$ cat src/rtl/dm_arbiter_if.sv
// Bus bundle between the two memory requesters, the arbiter and the data memory.
// The slave modport is the arbiter side; the master modport is the requester/memory side.
interface dm_arbiter_if;
    logic        m0_req;
    logic        m0_we;
    logic [31:0] m0_addr;
    logic [3:0]  m0_be;
    logic [31:0] m0_wdata;
    logic        m0_gnt;
    logic        m0_rvalid;
    logic [31:0] m0_rdata;
    logic        m0_err;

    logic        m1_req;
    logic        m1_we;
    logic [31:0] m1_addr;
    logic [3:0]  m1_be;
    logic [31:0] m1_wdata;
    logic        m1_gnt;
    logic        m1_rvalid;
    logic [31:0] m1_rdata;
    logic        m1_err;

    logic        dm_we;
    logic [31:0] dm_addr;
    logic [31:0] dm_wd;
    logic [31:0] dm_rd;

    modport slave (
        input  m0_req, m0_we, m0_addr, m0_be, m0_wdata,
        input  m1_req, m1_we, m1_addr, m1_be, m1_wdata,
        input  dm_rd,
        output m0_gnt, m0_rvalid, m0_rdata, m0_err,
        output m1_gnt, m1_rvalid, m1_rdata, m1_err,
        output dm_we, dm_addr, dm_wd
    );

    modport master (
        output m0_req, m0_we, m0_addr, m0_be, m0_wdata,
        output m1_req, m1_we, m1_addr, m1_be, m1_wdata,
        output dm_rd,
        input  m0_gnt, m0_rvalid, m0_rdata, m0_err,
        input  m1_gnt, m1_rvalid, m1_rdata, m1_err,
        input  dm_we, dm_addr, dm_wd
    );
endinterface

$ cat src/rtl/dm_arbiter.sv
// Two-port fixed-priority arbiter for the single-port data memory, with a starvation
// guard for port 1, one-cycle sub-word read-modify-write and a registered response.
module dm_arbiter #(
    parameter int unsigned DM_WORDS = 3072,
    parameter int unsigned MAX_WAIT = 4
) (
    input  logic        clk,
    input  logic        reset,
    dm_arbiter_if.slave bus
);
    localparam int unsigned LP_CW    = 4;
    localparam logic [31:0] LP_LIMIT = 32'(DM_WORDS * 4);
    localparam logic [LP_CW-1:0] LP_MAX = LP_CW'(MAX_WAIT);

    logic [LP_CW-1:0] r_starve_cnt;
    logic             r_rvalid0, r_rvalid1;
    logic             r_err0, r_err1;
    logic [31:0]      r_rdata0, r_rdata1;

    logic        w_force1, w_gnt0, w_gnt1, w_any;
    logic        w_we, w_be_ok, w_err;
    logic [31:0] w_addr, w_wdata, w_wd;
    logic [3:0]  w_be;

    // Port 1 overrides the fixed priority once it has waited MAX_WAIT cycles
    assign w_force1 = (r_starve_cnt == LP_MAX) && bus.m1_req;
    assign w_gnt1   = bus.m1_req && (w_force1 || !bus.m0_req);
    assign w_gnt0   = bus.m0_req && !w_gnt1;
    assign w_any    = w_gnt0 || w_gnt1;

    always_comb begin
        w_we    = 1'b0;
        w_addr  = '0;
        w_be    = '0;
        w_wdata = '0;
        if (w_gnt1) begin
            w_we    = bus.m1_we;
            w_addr  = bus.m1_addr;
            w_be    = bus.m1_be;
            w_wdata = bus.m1_wdata;
        end else if (w_gnt0) begin
            w_we    = bus.m0_we;
            w_addr  = bus.m0_addr;
            w_be    = bus.m0_be;
            w_wdata = bus.m0_wdata;
        end
    end

    always_comb begin
        case (w_be)
            4'b1111, 4'b0011, 4'b1100,
            4'b0001, 4'b0010, 4'b0100, 4'b1000: w_be_ok = 1'b1;
            default:                            w_be_ok = 1'b0;
        endcase
    end

    assign w_err = w_any && ((w_addr >= LP_LIMIT) || !w_be_ok);

    // Unselected byte lanes keep the current memory contents
    always_comb begin
        w_wd = bus.dm_rd;
        for (int i = 0; i < 4; i++) begin
            if (w_be[i]) begin
                w_wd[8*i +: 8] = w_wdata[8*i +: 8];
            end
        end
    end

    assign bus.m0_gnt    = w_gnt0;
    assign bus.m1_gnt    = w_gnt1;
    assign bus.dm_we     = w_any && w_we && !w_err && !reset;
    assign bus.dm_addr   = {w_addr[31:2], 2'b00};
    assign bus.dm_wd     = w_wd;

    assign bus.m0_rvalid = r_rvalid0;
    assign bus.m0_rdata  = r_rdata0;
    assign bus.m0_err    = r_err0;
    assign bus.m1_rvalid = r_rvalid1;
    assign bus.m1_rdata  = r_rdata1;
    assign bus.m1_err    = r_err1;

    always_ff @(posedge clk or posedge reset) begin
        if (reset) begin
            r_starve_cnt <= '0;
            r_rvalid0    <= 1'b0;
            r_rvalid1    <= 1'b0;
            r_err0       <= 1'b0;
            r_err1       <= 1'b0;
            r_rdata0     <= '0;
            r_rdata1     <= '0;
        end else begin
            r_rvalid0 <= w_gnt0;
            r_rvalid1 <= w_gnt1;
            r_err0    <= w_gnt0 && w_err;
            r_err1    <= w_gnt1 && w_err;
            r_rdata0  <= (w_gnt0 && !w_we && !w_err) ? bus.dm_rd : 32'h0;
            r_rdata1  <= (w_gnt1 && !w_we && !w_err) ? bus.dm_rd : 32'h0;

            if (!bus.m1_req || w_gnt1) begin
                r_starve_cnt <= '0;
            end else if (r_starve_cnt != LP_MAX) begin
                r_starve_cnt <= r_starve_cnt + LP_CW'(1);
            end
        end
    end
endmodule

$ cat src/flat_wrapper.sv
// flat-port wrapper written by rule: the top's interface ports become plain ports
module dm_arbiter_flat 
#(
    parameter int unsigned DM_WORDS = 3072,
    parameter int unsigned MAX_WAIT = 4
)
  (clk, reset, bus_m0_req, bus_m0_we, bus_m0_addr, bus_m0_be, bus_m0_wdata, bus_m1_req, bus_m1_we, bus_m1_addr, bus_m1_be, bus_m1_wdata, bus_dm_rd, bus_m0_gnt, bus_m0_rvalid, bus_m0_rdata, bus_m0_err, bus_m1_gnt, bus_m1_rvalid, bus_m1_rdata, bus_m1_err, bus_dm_we, bus_dm_addr, bus_dm_wd);
  dm_arbiter_if bus_i ();
  input  logic clk;
  input  logic reset;
  input wire logic [$bits(bus_i.m0_req)-1:0] bus_m0_req;
  input wire logic [$bits(bus_i.m0_we)-1:0] bus_m0_we;
  input wire logic [$bits(bus_i.m0_addr)-1:0] bus_m0_addr;
  input wire logic [$bits(bus_i.m0_be)-1:0] bus_m0_be;
  input wire logic [$bits(bus_i.m0_wdata)-1:0] bus_m0_wdata;
  input wire logic [$bits(bus_i.m1_req)-1:0] bus_m1_req;
  input wire logic [$bits(bus_i.m1_we)-1:0] bus_m1_we;
  input wire logic [$bits(bus_i.m1_addr)-1:0] bus_m1_addr;
  input wire logic [$bits(bus_i.m1_be)-1:0] bus_m1_be;
  input wire logic [$bits(bus_i.m1_wdata)-1:0] bus_m1_wdata;
  input wire logic [$bits(bus_i.dm_rd)-1:0] bus_dm_rd;
  output wire logic [$bits(bus_i.m0_gnt)-1:0] bus_m0_gnt;
  output wire logic [$bits(bus_i.m0_rvalid)-1:0] bus_m0_rvalid;
  output wire logic [$bits(bus_i.m0_rdata)-1:0] bus_m0_rdata;
  output wire logic [$bits(bus_i.m0_err)-1:0] bus_m0_err;
  output wire logic [$bits(bus_i.m1_gnt)-1:0] bus_m1_gnt;
  output wire logic [$bits(bus_i.m1_rvalid)-1:0] bus_m1_rvalid;
  output wire logic [$bits(bus_i.m1_rdata)-1:0] bus_m1_rdata;
  output wire logic [$bits(bus_i.m1_err)-1:0] bus_m1_err;
  output wire logic [$bits(bus_i.dm_we)-1:0] bus_dm_we;
  output wire logic [$bits(bus_i.dm_addr)-1:0] bus_dm_addr;
  output wire logic [$bits(bus_i.dm_wd)-1:0] bus_dm_wd;
  assign bus_i.m0_req = bus_m0_req;
  assign bus_i.m0_we = bus_m0_we;
  assign bus_i.m0_addr = bus_m0_addr;
  assign bus_i.m0_be = bus_m0_be;
  assign bus_i.m0_wdata = bus_m0_wdata;
  assign bus_i.m1_req = bus_m1_req;
  assign bus_i.m1_we = bus_m1_we;
  assign bus_i.m1_addr = bus_m1_addr;
  assign bus_i.m1_be = bus_m1_be;
  assign bus_i.m1_wdata = bus_m1_wdata;
  assign bus_i.dm_rd = bus_dm_rd;
  assign bus_m0_gnt = bus_i.m0_gnt;
  assign bus_m0_rvalid = bus_i.m0_rvalid;
  assign bus_m0_rdata = bus_i.m0_rdata;
  assign bus_m0_err = bus_i.m0_err;
  assign bus_m1_gnt = bus_i.m1_gnt;
  assign bus_m1_rvalid = bus_i.m1_rvalid;
  assign bus_m1_rdata = bus_i.m1_rdata;
  assign bus_m1_err = bus_i.m1_err;
  assign bus_dm_we = bus_i.dm_we;
  assign bus_dm_addr = bus_i.dm_addr;
  assign bus_dm_wd = bus_i.dm_wd;
  dm_arbiter #(.DM_WORDS(DM_WORDS), .MAX_WAIT(MAX_WAIT)) u_core (.clk(clk), .reset(reset), .bus(bus_i));
endmodule
$ cat config.mk
export PLATFORM = ihp-sg13g2
export DESIGN_NAME = dm_arbiter_flat
export DESIGN_NICKNAME = d
export VERILOG_FILES = /design/src/rtl/dm_arbiter_if.sv /design/src/rtl/dm_arbiter.sv /design/src/flat_wrapper.sv
export SDC_FILE = /design/constraint.sdc
export NUM_CORES = 1
export LEC_CHECK = 0
export ABC_AREA = 1
export BUFFER_PORTS_ARGS = -buffer_cell sg13g2_buf_4
export CAP_MARGIN = 20
export CORE_UTILIZATION = 43
export DETAILED_ROUTE_END_ITERATION = 7
export PLACE_DENSITY_LB_ADDON = 0.25
export SETUP_SLACK_MARGIN = 0.3
export SLEW_MARGIN = 15
export SYNTH_ARGS = -nofsm -noshare
export SYNTH_HDL_FRONTEND = slang
export SYNTH_SLANG_ARGS = --single-unit
$ cat constraint.sdc
create_clock -name clk -period 1.82 [get_ports clk]
set_clock_uncertainty 0.1 [all_clocks]
set_input_delay 0.091 -clock clk [delete_from_list [all_inputs] [get_ports clk]]
set_output_delay 0.091 -clock clk [all_outputs]
set_load 0.01 [all_outputs]
==> impl_metrics.tcl, run 1 <==
set metrics [dict create \
    syn_inst 471 \
    yosysWarnings 1 \
    synth_xor_area_frac 0.00208 \
    ys_seq_area_frac 0.505 \
    ys_seq_elements 72 \
    status "aborted with a tool error" \
    grt_max_degree 17 \
    synthMuxAreaShare 0 \
    die_h_microns 162 \
    synth.avg_cell_area_sq_um 14.8 \
    yosys.area.top_type "dfrbpq_1" \
    antenna_found_initial 0 \
    cts_root_buffer "buf_4" \
    cts_sinks 72 \
    netlist_area_sq_mm 0.00699 \
    synth_top_area_frac 0.505 \
    cts_buffer_depth 2 \
    ys_types 21 \
    start_util 0.440 \
    synth_compound_area_frac 0.109 \
    yosysMostFrequentCell "nand2_1" \
    worst-ep-kind "primary output" \
    synth_commonest_cells "nand2_1 (87), dfrbpq_1 (72), nor2_2 (66)" \
    portBuffers 302 \
    haltStage "global routing" \
    h-tree-depth 4 \
    rows 33 \
    synth_comb_area_leader "simple AND/OR/NAND/NOR gates" \
    yosys-top-cells-area "dfrbpq_1 (50%), nor2_2 (10%), nand2_1 (9.0%), nor2_1 (6.2%), a22oi_1 (5.1%)" \
    ys.flop_type "dfrbpq_1" \
    crit_endpoint "bus_dm_we" \
    die_w_microns 162 \
    error "[ERROR DPL-0033] detailed placement checks failed during check placement." \
    synth-simple-area-share 0.293 \
    cts_buffers 17 \
    ios 309 \
    dp_hpwl_mm 19.5 \
    place.gp.congestion 0.629 \
]
[repair_timing]
| item | in CTS |
|---|---|
| hold buffers | 34 |
| resized for setup | 234 |
| pin swaps | 50 |
| hold endpoints to repair | 73 |
| endpoints found under the setup margin | 108 |
| gates cloned | 0 |
| setup buffers | 75 |
[per-stage QoR]
stage               instances  setup slack [ns]  instance area [sq um]  hold WS, ns   util
CTS                       941            0.0604                  14900       0.0272  0.938
detailed placement        807            0.0369                  11600        0.164  0.729
global placement          807            0.0960                  11600        0.163  0.729
floorplan                 472             0.340                   7000       0.0877      -
[logic make-up after synthesis]
family,count (synthesis)
AO/OA/AOI/OAI,77
XOR/XNOR,1
buffers and inverters,81
flip-flops,72
other,1
AND/OR/NAND/NOR,239
==> run 2: changes to the inputs <==
CORE_UTILIZATION = 40   (was 43)
PLACE_DENSITY_LB_ADDON = 0.15   (was 0.25)
SETUP_SLACK_MARGIN = unset   (was 0.3)
==> run 2 against run 1 <==
Net effect:
- the flow now finishes, with violations (fanout limit, setup timing)
- synthesized area unchanged
- synthesized cell count did not move
==> impl_metrics.tcl, run 2 <==
set metrics [dict create \
    status "finished with violations" \
    violations "fanout limit, setup timing" \
    antenna_cells 0 \
    cts_buffers 17 \
    synth.avg_cell_area_sq_um 14.8 \
    first_global_vias 4461 \
    drv_fanout 1 \
    final_cell_area_sq_mm 0.0141 \
    reg2reg_slack_ns -0.02 \
    crit_required_ns 1.92 \
    ys_seq_area_frac 0.505 \
    cts_buffer_depth 2 \
    cts_root_buffer "buf_4" \
    maxSlewViolCount 0 \
    core_area_sq_mm 0.0169 \
    period_share 1.01 \
    hold_ws_ns 0.0285 \
    drv_cap 0 \
    avgViaCountPerCell 5.09 \
    leakagePower_nw 352 \
    yosys.area.top_type "dfrbpq_1" \
    cellPowerDensity_mw_per_mm2 294 \
    portBuffers 302 \
    die_w_microns 167 \
    grt_setup_unrepaired "true" \
    netlist_area_sq_mm 0.00699 \
    num_tap_cells 0 \
    drc 0 \
    ios 309 \
    ys_types 21 \
    drt_iter0_drc 211 \
    area_growth_pct 102 \
    clkTransAtPathRegs_ns 0.03 \
    r2r_start "u_core.r_starve_cnt[0]$_DFF_PP0_" \
    clock_latency_ns 0.32 \
    tightestPinTransition_ns 0.224 \
    drive_gt1_frac 0.583 \
    cp-endpoint "u_core.bus.m0_rdata[18]$_DFF_PP0_" \
    rows 34 \
    routed_wl_mm 26.1 \
    hp-class "in -> reg" \
    fmax_mhz 542 \
    grt_pass1_wl_mm 34.9 \
    yosys-top-cells-area "dfrbpq_1 (50%), nor2_2 (10%), nand2_1 (9.0%), nor2_1 (6.2%), a22oi_1 (5.1%)" \
    setup_violations 24 \
    crit_path_end_kind "register" \
    final_nets 1086 \
    ys.flop_type "dfrbpq_1" \
    grt_max_degree 17 \
    start_util 0.413 \
    die_h_microns 167 \
    h-tree-depth 4 \
    ir_worst_vdd_uv 4660 \
    mostFrequentLayoutCell "buf_4" \
    r2r-end "u_core.bus.m0_rdata[18]$_DFF_PP0_" \
    setup_tns_ns -0.250 \
    die_area_sq_mm 0.0280 \
    crit_type "reg -> reg" \
    syn_inst 471 \
    fill_cells 630 \
    final_hold_viol_count 0 \
    grt_usage 0.114 \
    place.gp.congestion 0.631 \
    fin_ws_ns -0.0234 \
    r2r_cells 17 \
    relSlewSlack 0.911 \
    dp_hpwl_mm 19.4 \
    antenna_found_initial 0 \
    final_cell_mix "buf_4 (308), nor2_2 (90), dfrbpq_1 (68), inv_1 (61), buf_1 (57)" \
    grt_overflow 0 \
    startpoint "u_core.r_starve_cnt[0]$_DFF_PP0_" \
    period_minus_slack_ns 1.84 \
    ys_seq_elements 72 \
    drtPass1Iterations 4 \
    synth_commonest_cells "nand2_1 (87), dfrbpq_1 (72), nor2_2 (66)" \
    ant_nets 0 \
    routed-via-count 4676 \
    yosysMostFrequentCell "nand2_1" \
    cp.arrival_ns 1.95 \
    placed_area_sq_mm 0.0115 \
    start_kind "register" \
    cp_max_fo 8 \
    routedWlPerCell_microns 28.4 \
    cts_tree "built" \
    cts_sinks 72 \
    yosysWarnings 1 \
    synth_top_area_frac 0.505 \
]
[run 2: cell counts after synthesis]
Identical to the previous run, type by type.
[run 2: kinds of logic after synthesis]
logic type      Yosys count  share of synthesized area
simple gates            239                      0.293
flops                    72                      0.505
buf+inv                  81                     0.0896
other cells               1                    0.00104
compound gates           77                      0.109
xor+xnor                  1                    0.00208
[run 2: critical path: stages, from the launching register on]
cell      delay [ns]
dfrbpq_2        0.19
nor2_2          0.10
nor2b_2         0.15
nor2_2          0.09
buf_8           0.11
nand2_1         0.04
nand2_2         0.05
nor2_2          0.06
nand2_2         0.06
nor2_2          0.08
buf_1           0.08
buf_1           0.07
nand2_1         0.07
nor2_2          0.10
nand2_2         0.12
buf_4           0.11
buf_8           0.09
nor2_2          0.05
[run 2: metal layers]
| layer | global-route usage | wire [microns] | up-vias | part of all wire |
|---|---|---|---|---|
| Metal5 | 0 | 0 | - | 0 |
| Metal4 | 0.00375 | 778 | 0 | 0.030 |
| Metal3 | 0.162 | 10400 | 93 | 0.40 |
| Metal2 | 0.307 | 14900 | 2157 | 0.57 |
| Metal1 | - | - | 2426 | - |
[run 2: how the worst min path moves through the flow]
stage | depth (start not counted) | to | slack (ns) | from
floorplan | 2 | u_core.bus.m0_rdata[0]$_DFF_PP0_ | 0.09 | bus_dm_rd[0]
global placement | 3 | u_core.bus.m1_rdata[31]$_DFF_PP0_ | 0.17 | bus_dm_rd[31]
detailed placement | 3 | u_core.bus.m1_rdata[31]$_DFF_PP0_ | 0.17 | bus_dm_rd[31]
CTS | 6 | u_core.bus.m1_rdata[1]$_DFF_PP0_ | 0.03 | bus_m1_we
global route | 6 | u_core.bus.m1_rdata[1]$_DFF_PP0_ | 0.03 | bus_m1_we
finish | 6 | u_core.bus.m1_rdata[1]$_DFF_PP0_ | 0.03 | bus_m1_we
[run 2: power by group]
group | switching [W] | total (W) | internal (W)
registers | 0.00000182 | 0.00215 | 0.00214
logic | 0.000356 | 0.000891 | 0.000535
clock network | 0.000436 | 0.00111 | 0.000674
[run 2: layout make-up]
type | instances | area, sq um | share of cell area
Clock buffer | 17 | 392 | 0.0278
Tie cell | 2 | 14.5 | 0.00103
Multi-Input combinational cell | 317 | 3120 | 0.222
Clock inverter | 8 | 43.5 | 0.00309
Inverter | 55 | 303 | 0.0215
Timing Repair Buffer | 447 | 6680 | 0.474
Sequential cell | 72 | 3530 | 0.251
[run 2: timing repair]
item                                   4_1_cts  5_1_grt
setup buffers                               12       43
setup endpoints to repair                   53       95
hold buffers                                34        0
pin swaps                                   11       43
endpoints found under the hold margin       68        0
gates resized for setup                     54      130
[run 2: per-stage QoR]
stage | power [W] | worst slack [ns] | std cells | utilization
global route | 0.00429 | -0.152 | 918 | 0.833
detailed placement | 0.00281 | 0.00729 | 804 | 0.682
CTS | 0.00400 | -0.00376 | 875 | 0.760
global placement | 0.00279 | 0.0710 | 804 | 0.682
finish | 0.00415 | -0.0234 | 918 | 0.833
floorplan | 0.00239 | 0.167 | 472 | -
Power figures use the tool's default switching activity.
==> run 3: changes to the inputs <==
CORE_ASPECT_RATIO = 0.7   (was unset)
SKIP_CTS_REPAIR_TIMING = 1   (was unset)
==> run 3 against run 2 <==
Net effect:
- the run still ends with fanout limit, setup timing unresolved
- sequential cell count unchanged
- combinational power decreased by 15%
- worst setup slack improved by 0.0068 ns
- final cell count decreased by 3.8%
- clock-buffer cell count unchanged
- clock power increased by 69%
- sequential power about the same
- non-clock buffer count decreased by 35
- worst hold slack got worse by 0.017 ns
- final area decreased by 4.6%
- critical endpoint is now bus_dm_we
- largest cell class unchanged
==> impl_metrics.tcl, run 3 (same netlist as run 2, synthesis figures left out) <==
set metrics [dict create \
    setup_tns_ns -0.0165 \
    crit_required_ns 1.63 \
    core_area_sq_mm 0.0167 \
    cp_max_fo 4 \
    grt_usage 0.107 \
    clkTransAtPathRegs_ns 0.03 \
    drt_iter0_drc 254 \
    cellPowerDensity_mw_per_mm2 356 \
    rows 28 \
    cts_buffers 17 \
    final_hold_viol_count 0 \
    relSlewSlack 0.909 \
    cts_root_buffer "buf_8" \
    clock_latency_ns 0.28 \
    grt_setup_unrepaired "true" \
    intPower_w 0.00391 \
    antenna_cells 0 \
    ant_nets 0 \
    avgViaCountPerCell 5.13 \
    final_cell_mix "buf_4 (313), nor2_2 (78), nand2_1 (72), dfrbpq_1 (68), inv_1 (60)" \
    start_kind "register" \
    combPwrFrac 0.157 \
    area_growth_pct 92.3 \
    portBuffers 302 \
    ios 309 \
    setup_violations 1 \
    die_area_sq_mm 0.0281 \
    drv_fanout 1 \
    maxSlewViolCount 0 \
    power.switching_w 0.000872 \
    antenna_found_initial 0 \
    cts_sinks 72 \
    seq_power_share 0.449 \
    routed_wl_mm 25.0 \
    ir_worst_vdd_uv 5150 \
    status "finished with violations" \
    hp-class "in -> reg" \
    place.gp.congestion 0.624 \
    start_util 0.419 \
    cts_buffer_depth 2 \
    grt-busiest-layer "Metal2" \
    drive_gt1_frac 0.546 \
    drtPass1Iterations 4 \
    routed-via-count 4526 \
    period_share 1.01 \
    fill_cells 616 \
    die_w_microns 193 \
    cts_tree "built" \
    routedWlPerCell_microns 28.3 \
    fin_util 0.807 \
    switching_share 0.182 \
    fin_ws_ns -0.0165 \
    first_global_vias 4324 \
    grt_use_metal2 0.254 \
    period_minus_slack_ns 1.84 \
    h-tree-depth 4 \
    dp_hpwl_mm 20.0 \
    drc 0 \
    tightestPinTransition_ns 0.228 \
    hold_ws_ns 0.0115 \
    leakagePower_nw 369 \
    violations "fanout limit, setup timing" \
    grt_pass1_wl_mm 33.5 \
    cp.arrival_ns 1.65 \
    final_nets 1051 \
    grt_util_metal4 0.000624 \
    num_tap_cells 0 \
    grt_max_degree 17 \
    fmax_mhz 545 \
    mostFrequentLayoutCell "buf_4" \
    grt.metal3_usage 0.179 \
    crit_type "reg -> out" \
    crit_path_end_kind "primary output" \
    die_h_microns 146 \
    drv_cap 0 \
    clkPwrFrac 0.394 \
    grt_overflow 0 \
]
-- run 3: metal layers --
metal   vias to the layer above  wire, microns
Metal1                     2347              -
Metal2                     2064          13100
Metal3                      115          11400
Metal4                        0            524
Metal5                        -              0
-- run 3: worst paths after layout --
kind	start	endpoint	slack, ns	depth (start not counted)
min in group asynchronous	reset	u_core.bus.m1_err$_DFF_PP0_	0.08	2
min	bus_m0_req	u_core.bus.m1_rvalid$_DFF_PP0_	0.01	3
max	u_core.r_starve_cnt[0]$_DFF_PP0_	bus_dm_we	-0.02	16
max reg2reg	u_core.r_starve_cnt[0]$_DFF_PP0_	u_core.bus.m1_rdata[9]$_DFF_PP0_	0.02	15
min reg2reg	u_core.r_starve_cnt[0]$_DFF_PP0_	u_core.r_starve_cnt[0]$_DFF_PP0_	0.23	2
max in group asynchronous	reset	u_core.bus.m1_rdata[28]$_DFF_PP0_	1.02	5
-- run 3: area by class of cell --
class / instances / area [sq um] / area share
Sequential cell: 72 / 3530 / 0.263
Timing Repair Buffer: 412 / 5860 / 0.436
Clock buffer: 17 / 749 / 0.0558
Inverter: 55 / 305 / 0.0227
Clock inverter: 8 / 43.5 / 0.00324
Multi-Input combinational cell: 317 / 2940 / 0.219
Tie cell: 2 / 14.5 / 0.00108
-- run 3: stage by stage --
stage	area [sq um]	setup WS [ns]	power [W]	std cells
finish	13400	-0.0165	0.00479	883
global route	13400	-0.164	0.00492	883
CTS	12300	-0.231	0.00470	827
detailed placement	11500	-0.0677	0.00281	802
global placement	11500	-0.0157	0.00279	802
floorplan	7000	0.167	0.00239	472
-- run 3: worst max-delay path, cell delays in order (launching register included) --
cell and delay (ns):
dfrbpq_2 0.19, nor2_2 0.10, nand2_1 0.09, a21oi_2 0.14
buf_2 0.12, nand2_1 0.06, nand2_2 0.07, buf_1 0.08
inv_1 0.03, nand2_1 0.04, nor2_2 0.05, nor2_2 0.06
nand2_2 0.05, nor2_2 0.07, nor2b_1 0.04, nor2b_1 0.07
buf_4 0.11
-- run 3: power groups by stage --
stage	Clock, W	Combinational (W)	Sequential [W]
final	0.00188	0.000753	0.00215
after global routing	0.00197	0.000805	0.00215
after CTS	0.00191	0.000647	0.00215
after detailed placement	0	0.000643	0.00217
after global placement	0	0.000627	0.00217
after floorplan	0	0.000216	0.00217
==> run 4: changes to the inputs <==
RECOVER_POWER = 100   (was unset)
==> run 4 against run 3 <==
Net effect:
- highest routed layer is now Metal5
- non-clock buffer count is the same
- utilization fell by 2.5 points
- wire length fell by 0.23%
- largest power group unchanged
- the flow still finishes with violations (fanout limit, setup timing)
- worst hold slack got worse by 0.0033 ns
- power hardly changed
- via count down 0.53%
- clock power hardly changed
- first-iteration DRC count is 13% lower
- largest cell class unchanged
- final cell count stayed put
- combinational power decreased by 0.5%
==> impl_metrics.tcl, run 4 (same netlist as run 2, synthesis figures left out) <==
set metrics [dict create \
    antenna_cells 0 \
    final_nets 1051 \
    avgViaCountPerCell 5.10 \
    drc 0 \
    start_util 0.419 \
    cts_buffers 17 \
    place_ws_ns -0.0677 \
    cellPowerDensity_mw_per_mm2 367 \
    relSlewSlack 0.907 \
    routed-via-count 4502 \
    die_w_microns 193 \
    slowest_stage "dfrbpq_2" \
    ios 309 \
    dp.cells 802 \
    placed_area_sq_mm 0.0115 \
    crit_type "reg -> out" \
    routedWlPerCell_microns 28.2 \
    clkPwrFrac 0.394 \
    grt_usage 0.107 \
    r2r_cells 15 \
    switching_share 0.182 \
    setup_violations 1 \
    period_minus_slack_ns 1.84 \
    fin_util 0.782 \
    drtPass1Iterations 4 \
    cp.arrival_ns 1.65 \
    final_hold_viol_count 0 \
    cts_sinks 72 \
    area_growth_pct 86.4 \
    start_kind "register" \
    routed_wl_mm 24.9 \
    first_global_vias 4324 \
    whs_path_depth 3 \
    intPower_w 0.00391 \
    num_tap_cells 0 \
    cpPeakStageDelay_ns 0.19 \
    drive_gt1_frac 0.465 \
    crit_path_end_kind "primary output" \
    drv_cap 0 \
    crit_required_ns 1.63 \
    clkTransAtPathRegs_ns 0.03 \
    portBuffers 302 \
    worstPathCellList "inv_1 -> nor2_2 -> nand2_1 -> a21oi_2 -> buf_2 -> nand2_1 -> nand2_2 -> buf_1 -> inv_1 -> nand2_1 -> nor2_2 -> nor2_2 -> nand2_2 -> nor2_2 -> nor2b_1 -> nor2b_1 -> buf_4" \
    core_area_sq_mm 0.0167 \
    die_h_microns 146 \
    drv_fanout 1 \
    grt_overflow 0 \
    layoutNonFillerInstCount 883 \
    dp_hpwl_mm 20.0 \
    grt_max_degree 17 \
    cp_max_fo 4 \
    h-tree-depth 4 \
    setup_tns_ns -0.0200 \
    final_cell_mix "buf_4 (244), buf_1 (90), nor2_2 (78), nand2_1 (72), dfrbpq_1 (68)" \
    grt_pass1_wl_mm 33.5 \
    cts_tree "built" \
    grt_setup_unrepaired "true" \
    routed-wl-metal4_microns 606 \
    mostFrequentLayoutCell "buf_4" \
    drt-metal2-wl_mm 13.0 \
    die_area_sq_mm 0.0281 \
    leakagePower_nw 376 \
    clock_latency_ns 0.28 \
    seq_power_share 0.449 \
    fin_ws_ns -0.0200 \
    dr_wl_metal3_mm 11.2 \
    cts_buffer_depth 2 \
    status "finished with violations" \
    drt_iter0_drc 222 \
    fmax_mhz 543 \
    ir_worst_vdd_uv 4400 \
    combPwrFrac 0.157 \
    maxSlewViolCount 0 \
    cts_root_buffer "buf_8" \
    place.gp.congestion 0.624 \
    rows 28 \
    final_cell_area_sq_mm 0.0130 \
    power.switching_w 0.000872 \
    antenna_found_initial 0 \
    crit_top_cell "nor2_2" \
    ant_nets 0 \
    period_share 1.01 \
    violations "fanout limit, setup timing" \
    tightestPinTransition_ns 0.233 \
    hp-class "in -> reg" \
]
-- run 4: cell types whose count changed in the layout (fill, tap and decap cells not counted) --
cell / previous run / this run
buf_4: 313 / 244
dlygate4sd2_1: 0 / 13
buf_1: 32 / 90
buf_2: 18 / 16
-- run 4: through the flow --
step / hold slack, ns / power [W]
6_report: 0.00816 / 0.00478
5_1_grt: 0.00942 / 0.00492
4_1_cts: -0.131 / 0.00470
3_5_place_dp: 0.167 / 0.00281
3_3_place_gp: 0.164 / 0.00279
2_1_floorplan: 0.0877 / 0.00239
-- run 4: area by class of cell --
cell class	instances	area, sq um
multi-input cells	317	2940
inverters	55	305
clock buffers	17	749
clock inverters	8	43.5
flip-flops and latches	72	3530
repair buffers	412	5450
fillers	658	3630
tie cells	2	14.5
-- run 4: worst paths after layout --
| path | slack (ns) | start | endpoint |
|---|---|---|---|
| max | -0.02 | u_core.r_starve_cnt[2]$_DFF_PP0_ | bus_dm_we |
| max reg2reg | 0.02 | u_core.r_starve_cnt[0]$_DFF_PP0_ | u_core.bus.m1_rdata[0]$_DFF_PP0_ |
| min | 0.008 | bus_m0_req | u_core.bus.m1_rvalid$_DFF_PP0_ |
| min in group asynchronous | 0.23 | reset | u_core.bus.m1_err$_DFF_PP0_ |
| max in group asynchronous | 0.76 | reset | u_core.bus.m1_rdata[28]$_DFF_PP0_ |
| min reg2reg | 0.23 | u_core.r_starve_cnt[0]$_DFF_PP0_ | u_core.r_starve_cnt[0]$_DFF_PP0_ |
-- run 4: metal layers --
metal   vias up  share of wire  global-route usage
Metal4        2          0.024            0.000624
Metal3      124           0.45               0.179
Metal5        -         0.0010                   0
Metal2     2027           0.52               0.254
Metal1     2349              -                   -
-- run 4: power by group through the flow --
| stage | logic, W | registers (W) | clock network (W) |
|---|---|---|---|
| 2_1_floorplan | 0.000216 | 0.00217 | 0 |
| 3_3_place_gp | 0.000627 | 0.00217 | 0 |
| 3_5_place_dp | 0.000643 | 0.00217 | 0 |
| 4_1_cts | 0.000647 | 0.00215 | 0.00191 |
| 5_1_grt | 0.000801 | 0.00215 | 0.00197 |
| 6_report | 0.000749 | 0.00215 | 0.00188 |
-- run 4: critical path: cells and delay by family, from the launching register on --
family / cells / cell delay, ns
and+or+nand+nor: 11 / 0.64
DFF: 1 / 0.19
buffers and inverters: 5 / 0.39
AOI/OAI and AO/OA: 1 / 0.14
